**src/rtl/ps2_key_event_fifo.sv**
```systemverilog
`default_nettype none
// ============================================================================
// ps2_key_event_fifo : PS/2 receiver on the system clock, F0/E0 folded into
//                      key events, buffered in a show-ahead valid/ready FIFO.
// Revision 1.0
// ============================================================================
module ps2_key_event_fifo #(
  parameter int FILTER_LEN     = 8,
  parameter int TIMEOUT_CYCLES = 200000,
  parameter int FIFO_DEPTH     = 8,
  parameter int CNT_W          = 4
) (
  input  logic             CLK100MHZ,
  input  logic             reset,
  input  logic             PS2_CLK,
  input  logic             PS2_DATA,
  output logic             evt_valid,
  input  logic             evt_ready,
  output logic [7:0]       evt_code,
  output logic             evt_break,
  output logic             evt_ext,
  output logic [CNT_W-1:0] fifo_count,
  output logic [7:0]       last_code,
  output logic             overflow,
  output logic             frame_err
);

  localparam int c_AW = (FIFO_DEPTH > 1) ? $clog2(FIFO_DEPTH) : 1;
  localparam int c_FW = (FILTER_LEN > 1) ? $clog2(FILTER_LEN) : 1;
  localparam int c_TW = $clog2(TIMEOUT_CYCLES + 1);
  localparam logic [c_FW-1:0]  c_FLT_MAX = c_FW'(FILTER_LEN - 1);
  localparam logic [c_TW-1:0]  c_TMO_MAX = c_TW'(TIMEOUT_CYCLES - 1);
  localparam logic [CNT_W-1:0] c_FULL    = CNT_W'(FIFO_DEPTH);
  localparam logic [7:0]       c_BRK     = 8'hF0;
  localparam logic [7:0]       c_EXT     = 8'hE0;

  // --------------------------------------------------------------------------
  // Synchronisers and clock glitch filter (lines idle high)
  // --------------------------------------------------------------------------
  logic [1:0]      clk_s_q;
  logic [1:0]      dat_s_q;
  logic            filt_clk_q;
  logic [c_FW-1:0] filt_cnt_q;
  logic            w_fall;
  logic            w_dat;

  always_ff @(posedge CLK100MHZ or posedge reset) begin
    if (reset) begin
      clk_s_q    <= 2'b11;
      dat_s_q    <= 2'b11;
      filt_clk_q <= 1'b1;
      filt_cnt_q <= '0;
    end else begin
      clk_s_q <= {clk_s_q[0], PS2_CLK};
      dat_s_q <= {dat_s_q[0], PS2_DATA};
      if (clk_s_q[1] == filt_clk_q) begin
        filt_cnt_q <= '0;
      end else if (filt_cnt_q == c_FLT_MAX) begin
        filt_clk_q <= clk_s_q[1];
        filt_cnt_q <= '0;
      end else begin
        filt_cnt_q <= filt_cnt_q + c_FW'(1);
      end
    end
  end

  // One-cycle strobe in the cycle the filtered clock is about to drop
  assign w_fall = filt_clk_q & ~clk_s_q[1] & (filt_cnt_q == c_FLT_MAX);
  assign w_dat  = dat_s_q[1];

  // --------------------------------------------------------------------------
  // Frame FSM
  // --------------------------------------------------------------------------
  typedef enum logic [1:0] {
    S_IDLE   = 2'd0,
    S_DATA   = 2'd1,
    S_PARITY = 2'd2,
    S_STOP   = 2'd3
  } state_t;

  state_t          state_q;
  logic [2:0]      bit_cnt_q;
  logic [7:0]      shift_q;
  logic            par_q;
  logic [c_TW-1:0] tmo_q;
  logic            byte_ok_q;
  logic            byte_bad_q;
  logic            frame_err_q;

  always_ff @(posedge CLK100MHZ or posedge reset) begin
    if (reset) begin
      state_q     <= S_IDLE;
      bit_cnt_q   <= '0;
      shift_q     <= '0;
      par_q       <= 1'b0;
      tmo_q       <= '0;
      byte_ok_q   <= 1'b0;
      byte_bad_q  <= 1'b0;
      frame_err_q <= 1'b0;
    end else begin
      byte_ok_q  <= 1'b0;
      byte_bad_q <= 1'b0;
      if (w_fall) begin
        tmo_q <= '0;
        case (state_q)
          S_IDLE: begin
            if (!w_dat) begin
              state_q   <= S_DATA;
              bit_cnt_q <= '0;
            end
          end
          S_DATA: begin
            shift_q   <= {w_dat, shift_q[7:1]};
            bit_cnt_q <= bit_cnt_q + 3'd1;
            if (bit_cnt_q == 3'd7) state_q <= S_PARITY;
          end
          S_PARITY: begin
            par_q   <= w_dat;
            state_q <= S_STOP;
          end
          default: begin
            if (w_dat && (^{shift_q, par_q})) begin
              byte_ok_q <= 1'b1;
            end else begin
              byte_bad_q  <= 1'b1;
              frame_err_q <= 1'b1;
            end
            state_q <= S_IDLE;
          end
        endcase
      end else if (state_q != S_IDLE) begin
        if (tmo_q == c_TMO_MAX) begin
          state_q     <= S_IDLE;
          frame_err_q <= 1'b1;
          tmo_q       <= '0;
        end else begin
          tmo_q <= tmo_q + c_TW'(1);
        end
      end else begin
        tmo_q <= '0;
      end
    end
  end

  // --------------------------------------------------------------------------
  // Prefix decode
  // --------------------------------------------------------------------------
  logic [7:0] last_code_q;
  logic       brk_q;
  logic       ext_q;
  logic       push_q;
  logic [9:0] push_data_q;

  always_ff @(posedge CLK100MHZ or posedge reset) begin
    if (reset) begin
      last_code_q <= '0;
      brk_q       <= 1'b0;
      ext_q       <= 1'b0;
      push_q      <= 1'b0;
      push_data_q <= '0;
    end else begin
      push_q <= 1'b0;
      if (byte_ok_q) begin
        last_code_q <= shift_q;
        if (shift_q == c_BRK) begin
          brk_q <= 1'b1;
        end else if (shift_q == c_EXT) begin
          ext_q <= 1'b1;
        end else begin
          push_q      <= 1'b1;
          push_data_q <= {ext_q, brk_q, shift_q};
          brk_q       <= 1'b0;
          ext_q       <= 1'b0;
        end
      end else if (byte_bad_q) begin
        brk_q <= 1'b0;
        ext_q <= 1'b0;
      end
    end
  end

  // --------------------------------------------------------------------------
  // Show-ahead event FIFO
  // --------------------------------------------------------------------------
  logic [9:0]       mem_q [FIFO_DEPTH];
  logic [c_AW-1:0]  wr_ptr_q;
  logic [c_AW-1:0]  rd_ptr_q;
  logic [CNT_W-1:0] count_q;
  logic [CNT_W-1:0] count_d;
  logic             valid_q;
  logic             overflow_q;
  logic             w_full;
  logic             w_pop;
  logic             w_push;

  assign w_full = (count_q == c_FULL);
  assign w_pop  = valid_q & evt_ready;
  // When full, a simultaneous pop frees the slot being written
  assign w_push = push_q & (~w_full | w_pop);

  always_comb begin
    count_d = count_q + CNT_W'(w_push) - CNT_W'(w_pop);
  end

  always_ff @(posedge CLK100MHZ or posedge reset) begin
    if (reset) begin
      for (int i = 0; i < FIFO_DEPTH; i++) mem_q[i] <= '0;
      wr_ptr_q   <= '0;
      rd_ptr_q   <= '0;
      count_q    <= '0;
      valid_q    <= 1'b0;
      overflow_q <= 1'b0;
    end else begin
      if (w_push) begin
        mem_q[wr_ptr_q] <= push_data_q;
        wr_ptr_q        <= wr_ptr_q + c_AW'(1);
      end
      if (w_pop) rd_ptr_q <= rd_ptr_q + c_AW'(1);
      if (push_q && w_full && !w_pop) overflow_q <= 1'b1;
      count_q <= count_d;
      valid_q <= (count_d != '0);
    end
  end

  assign evt_valid  = valid_q;
  assign evt_code   = mem_q[rd_ptr_q][7:0];
  assign evt_break  = mem_q[rd_ptr_q][8];
  assign evt_ext    = mem_q[rd_ptr_q][9];
  assign fifo_count = count_q;
  assign last_code  = last_code_q;
  assign overflow   = overflow_q;
  assign frame_err  = frame_err_q;

endmodule
`default_nettype wire

```
**config.mk**
```make
export PLATFORM = asap7
export DESIGN_NAME = ps2_key_event_fifo
export DESIGN_NICKNAME = d
export VERILOG_FILES = /design/src/rtl/ps2_key_event_fifo.sv
export SDC_FILE = /design/constraint.sdc
export NUM_CORES = 1
export LEC_CHECK = 0
export BUFFER_PORTS_ARGS = -buffer_cell BUFx3_ASAP7_75t_R
export CAP_MARGIN = 20
export CORE_MARGIN = 1.2
export CORE_UTILIZATION = 40
export CORNER = TC
export DETAILED_ROUTE_END_ITERATION = 16
export MAX_ROUTING_LAYER = M5
export PLACE_DENSITY = 0.63
export SYNTH_ARGS = -nofsm -noshare
export SYNTH_HDL_FRONTEND = slang
export SYNTH_SLANG_ARGS = --single-unit
```
**constraint.sdc**
```tcl
# times in ps, capacitances in fF
create_clock -name CLK100MHZ -period 820 [get_ports CLK100MHZ]
set_clock_uncertainty 5 [all_clocks]
set_input_delay 123 -clock CLK100MHZ [delete_from_list [all_inputs] [get_ports CLK100MHZ]]
set_output_delay 123 -clock CLK100MHZ [all_outputs]
set_load 2 [all_outputs]
```
==> metrics.md <==
| Metric | Value |
|---|---|
| Status | `finished, final reports clean` |
| Core ar. | `283 sq um` |
| Starting density of the core | `40.8%` |
| Synth cell types | `33` |
| Max-slew violation count | `0` |
| Drc violations | `0` |
| Seq/Total Area, Yosys | `51.2%` |
| Chip width | `19.4 um` |
| Rows | `62` |
| Diode count | `0` |
| Via-to-Cell Ratio | `6.72` |
| Worst-path clk slew | `17 ps` |
| Wire length of the first global-routing pass | `3.39 mm` |
| Die footprint | `376 sq um` |
| Worst Setup Path Type | `reg -> out` |
| DR WL/cell | `1.97 um` |
| Tot Pwr | `0.000577 W` |
| Synthesized cell area | `115 sq um` |
| Setup slack at placement | `375 ps` |
| CTS H-Tree Depth | `4` |
| Cts hold-fix bufs | `0` |
| Final hold violation count | `0` |
| Num CTS Buffers | `17` |
| Final nets | `927` |
| Asr flop ratio synth | `100%` |
| Number of setup buffers added after CTS | `0` |
| Estimated wirelength of the detail-placed design | `1.45 mm` |
| Crit path required time | `692 ps` |
| Minimum clock period | `540 ps` |
| Total number of vias | `7106` |
| Worst EP arrival | `412 ps` |
| Tcrit/Tclk final | `65.9%` |
| Initial DRC Count | `250` |
| Static leakage | `103 nW` |
| Fillers | `1428` |
| Sink Count | `156` |
| TritonCTS clock tree | `done` |
| GRT Total Usage | `8.96%` |
| Final Util | `46.0%` |
| Crit-path max FO | `52` |
| Largest net degree at the start of global routing | `135` |
| Non-Filler Instances | `1058` |
| Critical Path Stages | `6` |
| Post-route ant nets | `0` |
| Hold Crit Class | `in -> reg` |
| WHS Path Cells | `1` |
| Final WS setup | `280 ps` |
| Reg area | `59.1 sq um` |
| CP Buf/Inv Count | `3` |
| IO Pins | `30` |
| Vias in the first global route | `6320` |
| Final wirelength | `2.08 mm` |
| Layout area overhead | `12.8%` |
| Yosys warnings | `1` |
| RSZ-0062 raised after global routing | `false` |
| Worst Tran Pin Value | `290 ps` |
| Gates resized, CTS repair | `0` |
| Worst relative slew slack | `9.34%` |
| Max stage delay on crit path | `68 ps` |
| CTS Buffer Depth | `2` |
| CP cell instances | `BUFx3 -> INVx1 -> OA211x2 -> AO21x1 -> OA21x2 -> BUFx3` |
| Top cell by count, worst path | `BUFx3` |
| Max Cap Violations | `0` |
| Crit-path slowest cell | `BUFx3` |
| Cell family with most CP delay | `buffers and inverters` |
| Main synth FF type | `DFFASRHQNx1` |
| #FFs+latches synth | `156` |
| Total grt overflow | `0` |
| Max VDD drop | `1.70 mV` |
| Share of layout cells above drive strength 1 | `29.2%` |
| R2r worst-path depth | `8` |
| Crit end category | `output pin` |
| I/O Buffers | `29` |
| Pwr/cell area | `4430 mW/mm^2` |
| CP Launch Type | `register` |
| # setup viols final | `0` |
| Area of the multi-input gates | `49.3 sq um` |
| 1st-pass router iterations | `4` |
| Post-Syn Instances | `765` |
| Worst skew pair latency | `86 ps` |
| Synthesized area per cell | `0.151 sq um` |
| Setup TNS | `0 ps` |
| RePlAce Congestion | `0.568` |
| Clock root buffer | `BUFx4` |
| Die Ht | `19.4 um` |
| Fmax | `1850 MHz` |
| Inst Count DP | `1026` |
state kept, by name, indices dropped and copies added (netlist names), 2 cells and up:
| register | count |
|---|---|
| dat_s_q | 2 |
| fifo_count | 4 |
| rd_ptr_q | 3 |
| shift_q | 8 |
| push_data_q | 10 |
| last_code | 8 |
| bit_cnt_q | 3 |
| clk_s_q | 2 |
| state_q | 2 |
| mem_q | 80 |
| filt_cnt_q | 3 |
| wr_ptr_q | 3 |
| tmo_q | 18 |
cells by family after synthesis:
| group | share of synthesized area [%] |
|---|---|
| other | 0.0379 |
| AND/OR/NAND/NOR | 20.3 |
| XOR/XNOR | 3.06 |
| flip-flops | 51.2 |
| AO/OA/AOI/OAI | 19.2 |
| buffers and inverters | 6.04 |
| adder cells (fa/ha/maj) | 0.177 |
cell usage after synthesis, types with 2 or more instances:
| cell type | instances | area (sq um) |
|---|---|---|
| DFFASRHQNx1 | 156 | 59.1 |
| NAND2x1 | 84 | 7.35 |
| AND2x2 | 73 | 6.39 |
| INVx1 | 73 | 3.19 |
| AOI21x1 | 67 | 7.81 |
| OA21x2 | 61 | 6.23 |
| BUFx2 | 49 | 3.57 |
| AND3x1 | 30 | 2.62 |
| OA211x2 | 30 | 3.50 |
| AO21x1 | 22 | 1.92 |
| OR3x1 | 19 | 1.66 |
| OR2x2 | 18 | 1.57 |
| XNOR2x2 | 16 | 2.57 |
| OAI21x1 | 15 | 1.75 |
| NOR2x1 | 11 | 0.962 |
| OR4x1 | 9 | 0.919 |
| AND4x1 | 7 | 0.714 |
| XOR2x2 | 6 | 0.962 |
| OR5x1 | 3 | 0.350 |
| NAND3x1 | 2 | 0.321 |
| OAI22x1 | 2 | 0.292 |
final cells by class:
cell class	count	share of cell area (%)
repair buffers	32	2.20
well taps	124	2.78
flip-flops and latches	156	45.4
clock inverters	11	0.963
clock buffers	21	2.99
multi-input cells	484	37.9
tie cells	156	5.24
inverters	74	2.53
through the flow:
step	instance area, sq um	hold slack, ps
after floorplan	122	41.6
after global placement	125	42.2
after detailed placement	125	42.5
after CTS	130	28.5
after global routing	130	24.3
final	130	30.6
worst reg2reg max path, stage delays in order (launching register included):
cell         delay [ps]
DFFASRHQNx1          89
NAND3x1              26
AO211x2              50
AO21x1               31
AND2x2               24
FAx1                 18
XNOR2x2              36
XNOR2x2              36
OR4x1                36
final timing paths:
path,startpoint,endpoint,slack [ps]
hold / removal,PS2_CLK,clk_s_q[0],31
setup / recovery,rd_ptr_q[0],evt_break,280
hold reg to reg,clk_s_q[0],clk_s_q[1],42
setup reg to reg,fifo_count[1],evt_valid,461
max in group asynchronous,reset,mem_q[44],617
min in group asynchronous,reset,tmo_q[14],39
cells in the final DEF (no fill, tap or decap), types with 3 or more instances in the layout:
cell / instances
AND2x2: 73
AND3x1: 30
AND4x1: 7
AO21x1: 22
AOI21x1: 67
BUFx10: 17
BUFx3: 31
DFFASRHQNx1: 156
INVx1: 72
INVx3: 4
INVx4: 3
NAND2x1: 84
NOR2x1: 11
OA211x2: 30
OA21x2: 61
OAI21x1: 15
OR2x2: 18
OR3x1: 19
OR4x1: 9
OR5x1: 3
TIEHIx1: 156
XNOR2x2: 16
XOR2x2: 6
power by group:
part           switching, W  total, W  internal (W)
registers         0.0000126  0.000179      0.000167
clock network     0.0000926  0.000197      0.000104
logic             0.0000976  0.000201      0.000104
total              0.000203  0.000577      0.000374
metal layers:
layer / routed length (um) / global-route usage [%] / vias to the layer above
M7: 0 / - / -
M6: 0 / - / 0
M5: 36 / 1.46 / 0
M4: 147 / 2.03 / 33
M3: 1010 / 13.2 / 285
M2: 887 / 17.1 / 4117
M1: - / - / 2671
(Power assumes the default switching activity.)
